--- config.mk ---
export PLATFORM = asap7
export DESIGN_NAME = ring_injector
export DESIGN_NICKNAME = d
export VERILOG_FILES = /design/src/rtl/ring_injector.sv
export SDC_FILE = /design/constraint.sdc
export NUM_CORES = 1
export LEC_CHECK = 0
export BUFFER_PORTS_ARGS = -buffer_cell BUFx2_ASAP7_75t_R
export CORE_MARGIN = 2.5
export CORE_UTILIZATION = 40
export CORNER = WC
export DETAILED_ROUTE_END_ITERATION = 10
export PLACE_DENSITY = 0.64
export SYNTH_ARGS = -nofsm -noshare
export SYNTH_HDL_FRONTEND = slang
export SYNTH_SLANG_ARGS = --single-unit
--- constraint.sdc ---
# times in ps, capacitances in fF
create_clock -name clk -period 680 [get_ports clk]
set_input_delay 34 -clock clk [delete_from_list [all_inputs] [get_ports clk]]
set_output_delay 34 -clock clk [all_outputs]
set_load 1 [all_outputs]
--- src/rtl/ring_injector.sv ---
// ring_injector: per-cell force-record injection buffer.
// Packs PE force records into ring packets and meters the phase drain.
module ring_injector #(
    parameter int NUM_CELLS         = 64,
    parameter int DATA_WIDTH        = 32,
    parameter int PARTICLE_ID_WIDTH = 7,
    parameter int NODE_ID_WIDTH     = $clog2(NUM_CELLS),
    parameter int FIFO_DEPTH        = 16,
    parameter int CNT_WIDTH         = 16,
    localparam int FORCE_WIDTH      = 3 * DATA_WIDTH,
    localparam int PKT_WIDTH        =
        NODE_ID_WIDTH + PARTICLE_ID_WIDTH + FORCE_WIDTH
) (
    input  logic                         clk,
    input  logic                         rst,
    input  logic                         phase_start,
    input  logic                         phase_end,
    input  logic                         in_valid,
    output logic                         in_ready,
    input  logic [NODE_ID_WIDTH-1:0]     in_dest,
    input  logic [PARTICLE_ID_WIDTH-1:0] in_pid,
    input  logic [FORCE_WIDTH-1:0]       in_force,
    output logic [PKT_WIDTH-1:0]         pkt_out,
    output logic                         pkt_valid,
    input  logic                         ring_ready,
    output logic                         drain_done,
    output logic                         busy,
    output logic [CNT_WIDTH-1:0]         sent_count
);

    localparam int PTR_WIDTH = $clog2(FIFO_DEPTH);
    localparam int CW        = PTR_WIDTH + 1;

    localparam logic [CW-1:0] FULL_CNT = CW'(FIFO_DEPTH);
    localparam logic [CW-1:0] CNT_ONE  = CW'(1);
    localparam logic [PTR_WIDTH-1:0] PTR_ONE = PTR_WIDTH'(1);
    localparam logic [CNT_WIDTH-1:0] SENT_ONE = CNT_WIDTH'(1);
    localparam logic [CNT_WIDTH-1:0] SENT_MAX = '1;

    typedef enum logic [1:0] {
        IDLE,
        ACTIVE,
        DRAIN,
        DONE
    } state_t;

    state_t state;

    logic [PKT_WIDTH-1:0] mem [FIFO_DEPTH];
    logic [PTR_WIDTH-1:0] wr_ptr;
    logic [PTR_WIDTH-1:0] rd_ptr;
    logic [CW-1:0]        count;

    logic push;
    logic pop;
    logic start_ok;

    // Accept only while collecting and not full; no pop-enabled push.
    assign in_ready = (state == ACTIVE) && (count != FULL_CNT);
    assign push     = in_valid && in_ready;

    // Show-ahead head; zero when empty so nothing stale is exposed.
    assign pkt_valid = (count != '0);
    assign pkt_out   = pkt_valid ? mem[rd_ptr] : '0;
    assign pop       = pkt_valid && ring_ready;

    // A phase may only open from IDLE; start elsewhere is ignored.
    assign start_ok = (state == IDLE) && phase_start;

    // Phase control with registered busy and drain_done.
    always_ff @(posedge clk) begin
        if (rst) begin
            state      <= IDLE;
            busy       <= 1'b0;
            drain_done <= 1'b0;
        end else begin
            drain_done <= 1'b0;
            unique case (state)
                IDLE: begin
                    if (phase_start) begin
                        state <= ACTIVE;
                        busy  <= 1'b1;
                    end
                end
                ACTIVE: begin
                    if (phase_end) begin
                        state <= DRAIN;
                    end
                end
                DRAIN: begin
                    if (count == '0) begin
                        state      <= DONE;
                        drain_done <= 1'b1;
                    end
                end
                DONE: begin
                    state <= IDLE;
                    busy  <= 1'b0;
                end
                default: begin
                    state <= IDLE;
                    busy  <= 1'b0;
                end
            endcase
        end
    end

    // Packet storage; contents are don't-care until written.
    always_ff @(posedge clk) begin
        if (push) begin
            mem[wr_ptr] <= {in_dest, in_pid, in_force};
        end
    end

    // Circular pointers and occupancy.
    always_ff @(posedge clk) begin
        if (rst) begin
            wr_ptr <= '0;
            rd_ptr <= '0;
            count  <= '0;
        end else begin
            if (push) begin
                wr_ptr <= wr_ptr + PTR_ONE;
            end
            if (pop) begin
                rd_ptr <= rd_ptr + PTR_ONE;
            end
            unique case ({push, pop})
                2'b10:   count <= count + CNT_ONE;
                2'b01:   count <= count - CNT_ONE;
                default: count <= count;
            endcase
        end
    end

    // Saturating count of packets taken by the ring this phase.
    always_ff @(posedge clk) begin
        if (rst) begin
            sent_count <= '0;
        end else if (start_ok) begin
            sent_count <= '0;
        end else if (pop && (sent_count != SENT_MAX)) begin
            sent_count <= sent_count + SENT_ONE;
        end
    end

endmodule

# Word level (Yosys, flattened, before mapping)
# Memories as Yosys holds them, arrays and structs flattened. A register that Yosys moved wholly into a read port is not among the register bits.
# Cells that the tools add are included.
dict set report totals {
  ramBits 1744
  reg_bits 33
  output_inout_bits 129
  n_memories 1
  wordCells 51
  inputBits 115
}
# memory depth word_bits rd rd_ports_with_merged_regs write_ports line
set memory_table {}
lappend memory_table {mem 16 109 1 1 1 49} ;# logic [PKT_WIDTH-1:0] mem [FIFO_DEPTH];
dict set report op_classes {
  add_sub_neg 5
  bitwise 1
  reduce_logical 14
  eq_ne 10
  n_mux 13
}
# operator count
set ops {}
lappend ops {{2-to-1 mux 109 bit} 1}
lappend ops {{adder 16 x 1 -> 16 bit (second input constant)} 1}
lappend ops {{!= test 16 bit (second input constant)} 1}
lappend ops {{one-hot mux 5 bit (2 select lines)} 1}
lappend ops {{adder 4 x 1 -> 4 bit (second input constant)} 2}
lappend ops {{2-to-1 mux 4 bit} 2}
lappend ops {{one-hot mux 2 bit (4 select lines)} 1}
lappend ops {{== test 2 bit (second input constant)} 3}
lappend ops {{2-to-1 mux 2 bit} 3}
lappend ops {{!= test 2 bit (second input constant)} 3}
lappend ops {{adder 5 x 1 -> 5 bit (second input constant)} 1}
lappend ops {{logical AND 1 bit} 5}
lappend ops {{zero test 5 bit} 1}
lappend ops {{!= test 5 bit (second input constant)} 1}
lappend ops {{nonzero test 5 bit} 1}
lappend ops {{subtractor 5 x 1 -> 5 bit (second input constant)} 1}
lappend ops {{== test 2 x 1 -> 1 bit (second input constant)} 2}
lappend ops {{2-to-1 mux 1 bit} 4}
lappend ops {{nonzero test 2 bit} 2}
lappend ops {{OR reduction 2 bit} 2}
lappend ops {{AND reduction 3 bit} 1}
lappend ops {{zero test 2 bit} 1}
lappend ops {{one-hot mux 1 bit (2 select lines)} 1}
lappend ops {{AND reduction 2 bit} 1}
lappend ops {{inverter 1 bit} 1}

# Depth between registers and ports, before layout
# Gate-level depths: netlist (run 1).
dict set report logic_depth {
  depth_word 5
  depth_mapped 11
  depth_no_buf 11
}

# Least setup slack after synthesis (run 1)
# No wires, ideal clock.
dict set report synth_path {
  path_type {register -> register}
  from {register count[3]}
  to {register count[3]}
  stages_incl_launch_ff 12
  required_time_ps 650.0
  setup_time_ps 30.0
  arrival_ps 537.1
  slack_ps 112.9
  path_cell_list {DFFHQNx1 AND4x2 AO211x2 INVx3 AOI21x1 FAx1 INVx1 FAx1 INVx1 AOI211x1 OR3x1 AOI21x1}
}
dict set report synth_via {
  elab_chain_len 5
  elab_cells_between_ends 11
  cone_classes {add/sub: 2; eq/ne: 3; mux: 1; reduce/logical: 5}
}
# element line
set synth_lines {}
lappend synth_lines {{start: declaration} 52} ;# logic [CW-1:0] count;
lappend synth_lines {{start signal: assignment} 129} ;# 2'b10: count <= count + CNT_ONE;
lappend synth_lines {{start signal: assignment} 130} ;# 2'b01: count <= count - CNT_ONE;
lappend synth_lines {{start signal: assignment} 131} ;# default: count <= count;
lappend synth_lines {{!= test 5 bit *} 59} ;# assign in_ready = (state == ACTIVE) && (count != FULL_CNT);
lappend synth_lines {{logical AND 1 bit *} 59}
lappend synth_lines {{via in_ready} 19} ;# output logic in_ready,
lappend synth_lines {{logical AND 1 bit *} 60} ;# assign push = in_valid && in_ready;
lappend synth_lines {{== test 2 x 1 -> 1 bit or == test 2 bit (tied branches)} 128} ;# unique case ({push, pop})
lappend synth_lines {{one-hot mux 5 bit (2 select lines) or nonzero test 2 bit (tied branches)} n/a}
# The timed path passes the listed nets; every way through them passes the cells marked *.
# A chain may end at the register's enable or synchronous reset.

==> flow_summary.json, run 1 <==
{
  "peakVddDrop_mv": 2.96,
  "grt_max_degree": 84,
  "drive_gt1_share_pct": 30.0,
  "fin_skew_ps": 16.3,
  "holdCritStartpoint": "in_force[21]",
  "synth_top_cell_area_share_pct": 43.4,
  "placedInstanceArea_mm2": 0.00119,
  "yosysTopAreaCell": "DFFHQNx1",
  "die_h_um": 59.7,
  "worst-path-max-fanout": 38,
  "seq_area_frac_synth_pct": 43.4,
  "dieWidth_um": 59.7,
  "ctsHtreeMaxLevel": 3,
  "dp_hpwl_mm": 17.6,
  "first_pass_iters": 7,
  "gr-usage-all-layers_pct": 9.79,
  "syn-num-nets": 9685,
  "cp.required_ps": 646,
  "core_mm2": 0.00296,
  "finalWorstSetupSlack_ps": -46.6,
  "cts.sinks": 1781,
  "wl_m4_mm": 3.58,
  "syn-cell-area_mm2": 0.00120,
  "setup_viol": 38,
  "cp.buffers_inverters": 4,
  "cp_top_family": "buffers and inverters",
  "worstSkewPairLatency_ps": 147,
  "power_leakage_uw": 17.5,
  "max_stage_delay_ps": 123,
  "syn_inst": 9568,
  "cts-root-buf": "BUFx16f",
  "vias": 86800,
  "post-synth-top-count-cell": "DFFHQNx1",
  "routedWlPerCell_um": 2.97,
  "design.die.area_mm2": 0.00356,
  "finalCriticalPeriod_ps": 727,
  "layout.nets": 9896,
  "worst_pin_slew_ps": 255,
  "cpMaxStageDelayCell": "DFFHQNx3",
  "num_io_pins": 244,
  "synth_comb_area_leader": "compound AO/OA/AOI/OAI gates",
  "synthSimpleGateAreaFrac_pct": 22.3,
  "synthArstFlopShare_pct": 0,
  "regToRegStartpoint": "count[3]$_SDFFE_PP0P_",
  "outcome": "finished with violations",
  "slew_headroom_pct": 20.2,
  "clockBufferDepth": 3,
  "diodes": 0,
  "crit_type": "reg -> out",
  "vias_per_cell": 8.29,
  "grt_pass1_vias": 75400,
  "synth_compound_area_share_pct": 25.0,
  "routed-wl-m3_mm": 14.7,
  "cts_tree": "done",
  "cp_cell_sequence": "BUFx12f > BUFx16f > BUFx10 > OA211x2 > OR3x1 > AO33x2 > BUFx2",
  "worstPathArrival_ps": 693,
  "synthXorXnorAreaFrac_pct": 0.0671,
  "crit_path_start_kind": "flop",
  "finalNonFillerCells": 10500,
  "io_buffer_count": 243,
  "hp-class": "in -> reg",
  "ant_nets": 0,
  "synthTopCellsByArea": "DFFHQNx1, NAND2x1, AO21x1, OA211x2, OA21x2",
  "cts-buffers-inserted": 102,
  "drt-total-wl_mm": 31.1,
  "synth_ff_type": "DFFHQNx1",
  "design_area_mm2": 0.00131,
  "worstSetupEndpointType": "output pin",
  "synth_fa_ha_area_share_pct": 0.0341,
  "start_util_pct": 40.4,
  "gp_congestion": 0.561,
  "final_max_slew_viol_count": 0,
  "clk_pin_slew_worst_paths_ps": 22,
  "dp_cells": 9754,
  "violations": "setup timing",
  "drv_cap": 0,
  "drt-initial-drc-count": 2452,
  "synth_seq_cells": 1781,
  "synth.distinct_cells": 33,
  "fin_crit_sh_pct": 107,
  "wl_m2_mm": 12.4,
  "grt_pass1_wl_mm": 44.4,
  "synth_common_cells": "DFFHQNx1, NAND2x1, AO21x1",
  "synth_area_per_cell_um2": 0.125,
  "overflow": 0,
  "drc_errors": 0,
  "rows": 201,
  "yosys_warnings": 1,
  "area_growth_pct": 9.57,
  "power.density_mw_per_mm2": 6160,
  "highest_layer": "M5",
  "fmax_mhz": 1380,
  "nFillCells": 14000,
  "grt_setup_unrepaired": "yes",
  "hold_violations": 0
}
==> routing by layer <==
layer	up-vias	track usage, %
M6	0	0
M2	48800	24.6
M4	361	2.14
M3	5481	19.6
M5	0	1.04
M1	32200	-
M7	-	0
==> final timing paths <==
check	end	slack [ps]	depth (start not counted)
setup reg to reg	count[3]$_SDFFE_PP0P_	19	13
setup / recovery	pkt_out[3]	-47	7
hold reg to reg	sent_count[15]$_SDFFE_PP0P_	85	1
hold / removal	mem[0][21]$_DFFE_PP_	19	4
==> what timing repair did <==
action,4_1_cts,5_1_grt
cloned,24,32
endpoints found under the setup margin,109,107
setup buffers,8,14
hold buffers,450,0
endpoints found under the hold margin,1772,0
gates resized for setup,338,148
pin swaps,70,89
==> flip-flops by register name (all words and copies together), names as in the netlist, named ones only <==
register / cells
mem: 1744
sent_count: 16
count: 5
rd_ptr: 4
wr_ptr: 4
state: 2
busy: 1
drain_done: 1
==> layout make-up <==
class	count	area [um2]	share of cell area [%]
clock buffers	170	57.4	4.38
well taps	605	17.6	1.35
inverters	858	38.1	2.91
clock inverters	21	2.67	0.204
multi-input cells	5976	567	43.3
flip-flops and latches	1781	519	39.6
repair buffers	1060	108	8.25
==> worst reg2reg max path: stages (launching register included) <==
cell and delay, ps:
DFFHQNx1 86, BUFx2 47, AND4x2 76, AO211x2 59, INVx3 26, AOI21x1 54
FAx1 53, INVx1 40, FAx1 38, INVx1 34, AOI211x1 30, OR3x1 55
AOI21x1 19, BUFx2 30
==> cell usage in the layout, fill, tap and decap left out, types with 37 or more instances in the layout <==
master / synthesis / final
DFFHQNx1: 1781 / 1778
NAND2x1: 1422 / 1416
AND3x1: 334 / 334
OR3x1: 408 / 408
BUFx3: 187 / 90
BUFx24: 0 / 111
NOR2x1: 770 / 769
BUFx2: 759 / 734
BUFx12f: 0 / 59
BUFx6f: 3 / 91
AO32x1: 43 / 43
OAI21x1: 61 / 61
BUFx5: 0 / 38
AO21x1: 1212 / 1212
OA211x2: 826 / 826
INVx1: 856 / 853
OA21x2: 713 / 713
BUFx10: 0 / 37
AND2x2: 71 / 69
AO33x2: 67 / 67
==> power by group <==
group,total (uW),internal (uW),leakage [uW],switching (uW)
clock network,2380,1490,1.30,890
logic,2740,1470,10.6,1260
registers,2950,2790,5.55,154
==> through the flow <==
step           utilization [%]  setup slack [ps]  TNS [ps]  power (uW)  hold slack [ps]
4_1_cts                   43.8             -23.4      -664        7980            0.117
3_3_place_gp              40.1              49.8         0        5390             75.9
3_5_place_dp              40.1              61.8         0        5390             74.5
2_1_floorplan                -               113         0        4960             46.7
5_1_grt                   44.2             -50.0     -2027        8300             11.2
6_report                  44.2             -46.6      -525        8070             19.2
==> logic make-up (layout without fill, tap and decap cells) <==
logic type                 count (synthesis)  after routing
and+or+nand+nor                         3036           3036
AOI/OAI and AO/OA                       2933           2933
buffers and inverters                   1811           2109
DFF                                     1781           1781
xor gates and xnor gates                   5              5
adders and majority gates                  2              2
Power figures use the tool's default switching activity.
==> inputs of run 2 (changes only) <==
==> constraint.sdc (replaced) <==
# times in ps, capacitances in fF
create_clock -name clk -period 930 [get_ports clk]
set_input_delay 46.5 -clock clk [delete_from_list [all_inputs] [get_ports clk]]
set_output_delay 46.5 -clock clk [all_outputs]
set_load 1 [all_outputs]
==> run 2 against run 1 <==
The run ends with slew limit unresolved. First-iteration DRC count is 11% lower. Final cell count is 1.1% lower. Sequential power is 27% lower. Combinational power is 37% lower. Clock power is 28% lower. Cell area is 2.7% lower. Power is 31% lower. Non-clock buffer count is 117 lower. Wire length is 2.6% lower. Hold slack better by 6.0 ps. Critical path type unchanged. Highest routed layer is now M6.
==> flow_summary.json, run 2 (synthesis results as in run 1) <==
{
  "nFillCells": 14000,
  "top_register": "mem",
  "drt-initial-drc-count": 2187,
  "clockBufferDepth": 4,
  "worstPathArrival_ps": 838,
  "gp_congestion": 0.554,
  "hold_depth": 5,
  "slew_headroom_pct": -3.34,
  "holdCritStartpoint": "in_force[32]",
  "cts-buffers-inserted": 105,
  "setup_viol": 0,
  "r2r_cells": 7,
  "worstSkewPairLatency_ps": 170,
  "power_leakage_uw": 16.5,
  "cts_setup_buffers": 0,
  "r2r_setup_slack_ps": 208,
  "cp.required_ps": 884,
  "finalCriticalPeriod_ps": 884,
  "cp_cell_sequence": "BUFx6f > BUFx5 > NAND2x1 > OA211x2 > OR3x1 > AO33x2 > BUFx2",
  "tns_ps": 0,
  "hold_violations": 0,
  "wl_m2_mm": 12.2,
  "crit_path_start_kind": "flop",
  "fin_worst_hold_slack_ps": 25.2,
  "violations": "slew limit",
  "first_pass_iters": 4,
  "reg2reg_to": "mem[8][10]$_DFFE_PP_",
  "drt-total-wl_mm": 30.3,
  "grt_pass1_wl_mm": 44.2,
  "grt_pass1_vias": 74000,
  "grt_setup_unrepaired": "no",
  "ant_nets": 0,
  "multiInputGateArea_um2": 566,
  "vias_per_cell": 8.26,
  "fin_skew_ps": 20.9,
  "layout_common_cells": "DFFHQNx1, NAND2x1, AO21x1",
  "regToRegStartpoint": "state[0]$_SDFFE_PP0P_",
  "cpMaxStageDelayCell": "BUFx5",
  "diodes": 0,
  "cts.sinks": 1781,
  "routed-wl-m3_mm": 14.1,
  "num_io_pins": 244,
  "vias": 85500,
  "layout.nets": 9782,
  "die_h_um": 59.7,
  "fin_crit_sh_pct": 95.1,
  "power_uw": 5610,
  "reg_top3": "mem x1744, sent_count x16, count x5",
  "max_stage_delay_ps": 136,
  "fmax_mhz": 1130,
  "power.density_mw_per_mm2": 4400,
  "io_buffer_count": 243,
  "crit_type": "reg -> out",
  "core_mm2": 0.00296,
  "drv_cap": 0,
  "area_growth_pct": 6.65,
  "grt_max_degree": 94,
  "gr-usage-all-layers_pct": 9.79,
  "wl_m4_mm": 3.40,
  "peakVddDrop_mv": 2.20,
  "routedWlPerCell_um": 2.93,
  "final_common_cell": "DFFHQNx1",
  "largest_reg_flops": 1744,
  "min_to": "mem[2][32]$_DFFE_PP_",
  "clk_pin_slew_worst_paths_ps": 23,
  "overflow": 0,
  "dp_hpwl_mm": 17.3,
  "cts-root-buf": "BUFx16f",
  "worstSetupEndpointType": "output pin",
  "worst_pin_slew_ps": 331,
  "design.die.area_mm2": 0.00356,
  "drc_errors": 0,
  "regArea_um2": 519,
  "start_util_pct": 40.4,
  "dieWidth_um": 59.7,
  "final_max_slew_viol_count": 16,
  "cts_tree": "done",
  "drive_gt1_share_pct": 29.1,
  "hp-class": "in -> reg",
  "worst-path-max-fanout": 75,
  "outcome": "finished with violations",
  "ctsHtreeMaxLevel": 3,
  "rows": 201
}
run 2: per-stage QoR:
step / instance area [um2] / util (%) / setup slack (ps) / std cells
floorplan: 1200 / - / 363 / 9568
global placement: 1180 / 39.8 / 225 / 9678
detailed placement: 1180 / 39.9 / 225 / 9682
CTS: 1280 / 43.0 / 26.6 / 10400
global route: 1280 / 43.0 / 11.1 / 10400
finish: 1280 / 43.0 / 46.0 / 10400
run 2: what timing repair did:
action / in CTS / in global routing
resized for setup: 0 / 1
endpoints found under the hold margin: 1781 / 0
endpoints found under the setup margin: 0 / 3
hold buffers: 481 / 0
run 2: layout make-up:
cell class	instances	area share (%)
sequential	1781	40.7
timing repair buffer	943	5.89
clock buffer	165	4.40
multi-input combinational	5976	44.4
tap	605	1.38
inverter	858	2.96
clock inverter	25	0.233
run 2: worst max-delay path by stage:
stage,to,cells past startpoint,slack [ps]
5_1_grt,pkt_out[66],7,11
6_report,pkt_out[68],7,46
4_1_cts,pkt_out[66],7,27
3_5_place_dp,pkt_out[66],7,225
3_3_place_gp,pkt_out[39],7,225
2_1_floorplan,count[3]$_SDFFE_PP0P_,11,363
run 2: layer usage:
metal | vias to the layer above | share of wire (%) | global-route usage (%)
M2 | 47800 | 40 | 24.6
M6 | 0 | 0.0033 | 0
M4 | 373 | 11 | 2.34
M1 | 32000 | - | -
M7 | - | 0 | 0
M3 | 5263 | 47 | 19.3
M5 | 2 | 1.9 | 1.28
run 2: critical path, delay by kind of cell, from the launching register on:
kind / cells / cell delay, ps
AO/OA/AOI/OAI: 2 / 129
flip-flops: 1 / 133
AND/OR/NAND/NOR: 2 / 77
buffers and inverters: 3 / 248
run 2: power breakdown:
part | internal, uW | switching [uW]
Clock | 1060 | 650
Sequential | 2040 | 117
Combinational | 878 | 843
Total | 3980 | 1610
==> inputs of run 3 (changes only) <==
--- a/config.mk
+++ b/config.mk
@@ -10,7 +10,10 @@
 export CORE_UTILIZATION = 40
 export CORNER = WC
 export DETAILED_ROUTE_END_ITERATION = 10
+export MAX_ROUTING_LAYER = M5
 export PLACE_DENSITY = 0.64
+export REMOVE_ABC_BUFFERS = 1
+export SLEW_MARGIN = 40
 export SYNTH_ARGS = -nofsm -noshare
 export SYNTH_HDL_FRONTEND = slang
 export SYNTH_SLANG_ARGS = --single-unit
==> run 3 against run 2 <==
The run now ends clean. Combinational power up 3%. Sequential share of layout area is 0.88 points lower. Cell area is 2.2% higher. Register-to-register slack gained 7 ps. Largest cell class unchanged. Non-clock buffer count grew 2.
==> flow_summary.json, run 3 (synthesis results as in run 1) <==
{
  "diodes": 0,
  "cp.required_ps": 884,
  "crit_path_start_kind": "flop",
  "power_leakage_uw": 17.7,
  "cts_tree": "done",
  "grt_setup_unrepaired": "no",
  "fmax_mhz": 1120,
  "cts_resized": 0,
  "core_mm2": 0.00296,
  "die_h_um": 59.7,
  "drive_gt1_share_pct": 29.1,
  "dp_hpwl_mm": 17.9,
  "final_max_slew_viol_count": 0,
  "grt_max_degree": 93,
  "io_buffer_count": 243,
  "cpMaxStageDelayCell": "DFFHQNx3",
  "peakVddDrop_mv": 2.89,
  "gr-usage-all-layers_pct": 12.5,
  "drc_errors": 0,
  "worstSetupEndpointType": "output pin",
  "max_stage_delay_ps": 171,
  "crit_type": "reg -> out",
  "start_util_pct": 40.4,
  "finalNonFillerCells": 10400,
  "layout.nets": 9782,
  "cts-buffers-inserted": 103,
  "ant_nets": 0,
  "outcome": "finished clean",
  "cts-root-buf": "BUFx16f",
  "clockBufferDepth": 3,
  "routedWlPerCell_um": 2.87,
  "drv_cap": 0,
  "vias": 85000,
  "r2r_cells": 9,
  "post-route-util_pct": 44.0,
  "setup_viol": 0,
  "reg_top3": "mem x1744, sent_count x16, count x5",
  "ctsHtreeMaxLevel": 3,
  "rows": 201,
  "worstSkewPairLatency_ps": 148,
  "gp_congestion": 0.587,
  "design.die.area_mm2": 0.00356,
  "grt_pass1_vias": 73600,
  "fin_crit_sh_pct": 95.9,
  "num_io_pins": 244,
  "first_pass_iters": 4,
  "dp_cells": 9751,
  "final_common_cell": "DFFHQNx1",
  "hold_violations": 0,
  "tns_ps": 0,
  "cts.sinks": 1781,
  "hold_depth": 5,
  "slew_headroom_pct": 33.9,
  "grt_pass1_wl_mm": 43.6,
  "nFillCells": 14100,
  "hp-class": "in -> reg",
  "clk_pin_slew_worst_paths_ps": 23,
  "area_growth_pct": 9.01,
  "worst-path-max-fanout": 37,
  "crit_path_frequent_cell": "BUFx2",
  "worst_pin_slew_ps": 211,
  "cp_cell_sequence": "BUFx5 > BUFx12f > BUFx16f > BUFx2 > OA211x2 > OR3x1 > AO33x2 > BUFx2",
  "layout_common_cells": "DFFHQNx1, NAND2x1, AO21x1",
  "fin_skew_ps": 18.3,
  "drt-total-wl_mm": 29.8,
  "overflow": 0,
  "power.density_mw_per_mm2": 4380,
  "worstPathArrival_ps": 845,
  "vias_per_cell": 8.20,
  "drt-initial-drc-count": 2178,
  "finalCriticalPeriod_ps": 892,
  "top_register": "mem",
  "dieWidth_um": 59.7,
  "largest_reg_flops": 1744
}
==> run 3: changes by cell type in the layout (fill, tap and decap cells not counted), moves of 8 or more <==
cell / delta
BUFx6f: +32
BUFx12: +8
BUFx12f: +17
BUFx16f: +60
BUFx5: +13
BUFx2: -151
BUFx24: +11
BUFx3: +8
==> run 3: cell type report <==
| class | count | area [um2] | area share [%] |
|---|---|---|---|
| clock buffers | 167 | 57.4 | 4.41 |
| clock inverters | 27 | 3.92 | 0.301 |
| inverters | 858 | 37.8 | 2.90 |
| multi-input cells | 5976 | 566 | 43.4 |
| flip-flops and latches | 1781 | 519 | 39.9 |
| well taps | 605 | 17.6 | 1.35 |
| repair buffers | 945 | 101 | 7.75 |
==> run 3: path summary, 6_finish.rpt <==
check,to,slack (ps),start
setup / recovery,pkt_out[20],38,flop
hold / removal,mem[15][57]$_DFFE_PP_,17,in_force[57]
setup reg to reg,mem[11][24]$_DFFE_PP_,215,count[3]$_SDFFE_PP0P_
hold reg to reg,sent_count[15]$_SDFFE_PP0P_,84,sent_count[15]$_SDFFE_PP0P_
==> run 3: what timing repair did <==
action,in CTS,in global routing
hold endpoints to repair,1768,0
setup buffers,0,0
hold buffers,343,0
endpoints found under the setup margin,0,0
==> run 3: worst max-delay path, delay by kind of cell, from the launching register on <==
family | cells | cell delay, ps
buffers and inverters | 5 | 282
flip-flops | 1 | 171
AO/OA/AOI/OAI | 2 | 155
AND/OR/NAND/NOR | 1 | 47
==> run 3: stage by stage <==
| step | hold WS, ps | instance area (um2) | setup WS (ps) | power [uW] |
|---|---|---|---|---|
| after floorplan | 37.8 | 1120 | -13685 | 3570 |
| after global placement | 83.6 | 1180 | 223 | 3920 |
| after detailed placement | 83.4 | 1200 | 240 | 3970 |
| after CTS | 0.158 | 1280 | 59.6 | 5710 |
| after global routing | 4.85 | 1300 | 21.1 | 5890 |
| final | 16.6 | 1300 | 38.5 | 5710 |
==> run 3: per-layer routing <==
layer	share of wire, %	global-route usage, %	routed length [um]	vias to the layer above
M1	-	-	-	32000
M2	41	24.1	12200	47800
M3	47	19.2	14000	4743
M4	10	2.04	2970	373
M5	1.8	1.24	542	0
M6	0	-	0	0
M7	0	-	0	-
==> run 3: where the power goes <==
| part | internal [uW] | leakage (uW) | switching [uW] |
|---|---|---|---|
| Sequential | 2040 | 5.55 | 116 |
| Combinational | 938 | 10.8 | 846 |
| Clock | 1100 | 1.32 | 657 |
| Total | 4080 | 17.7 | 1620 |
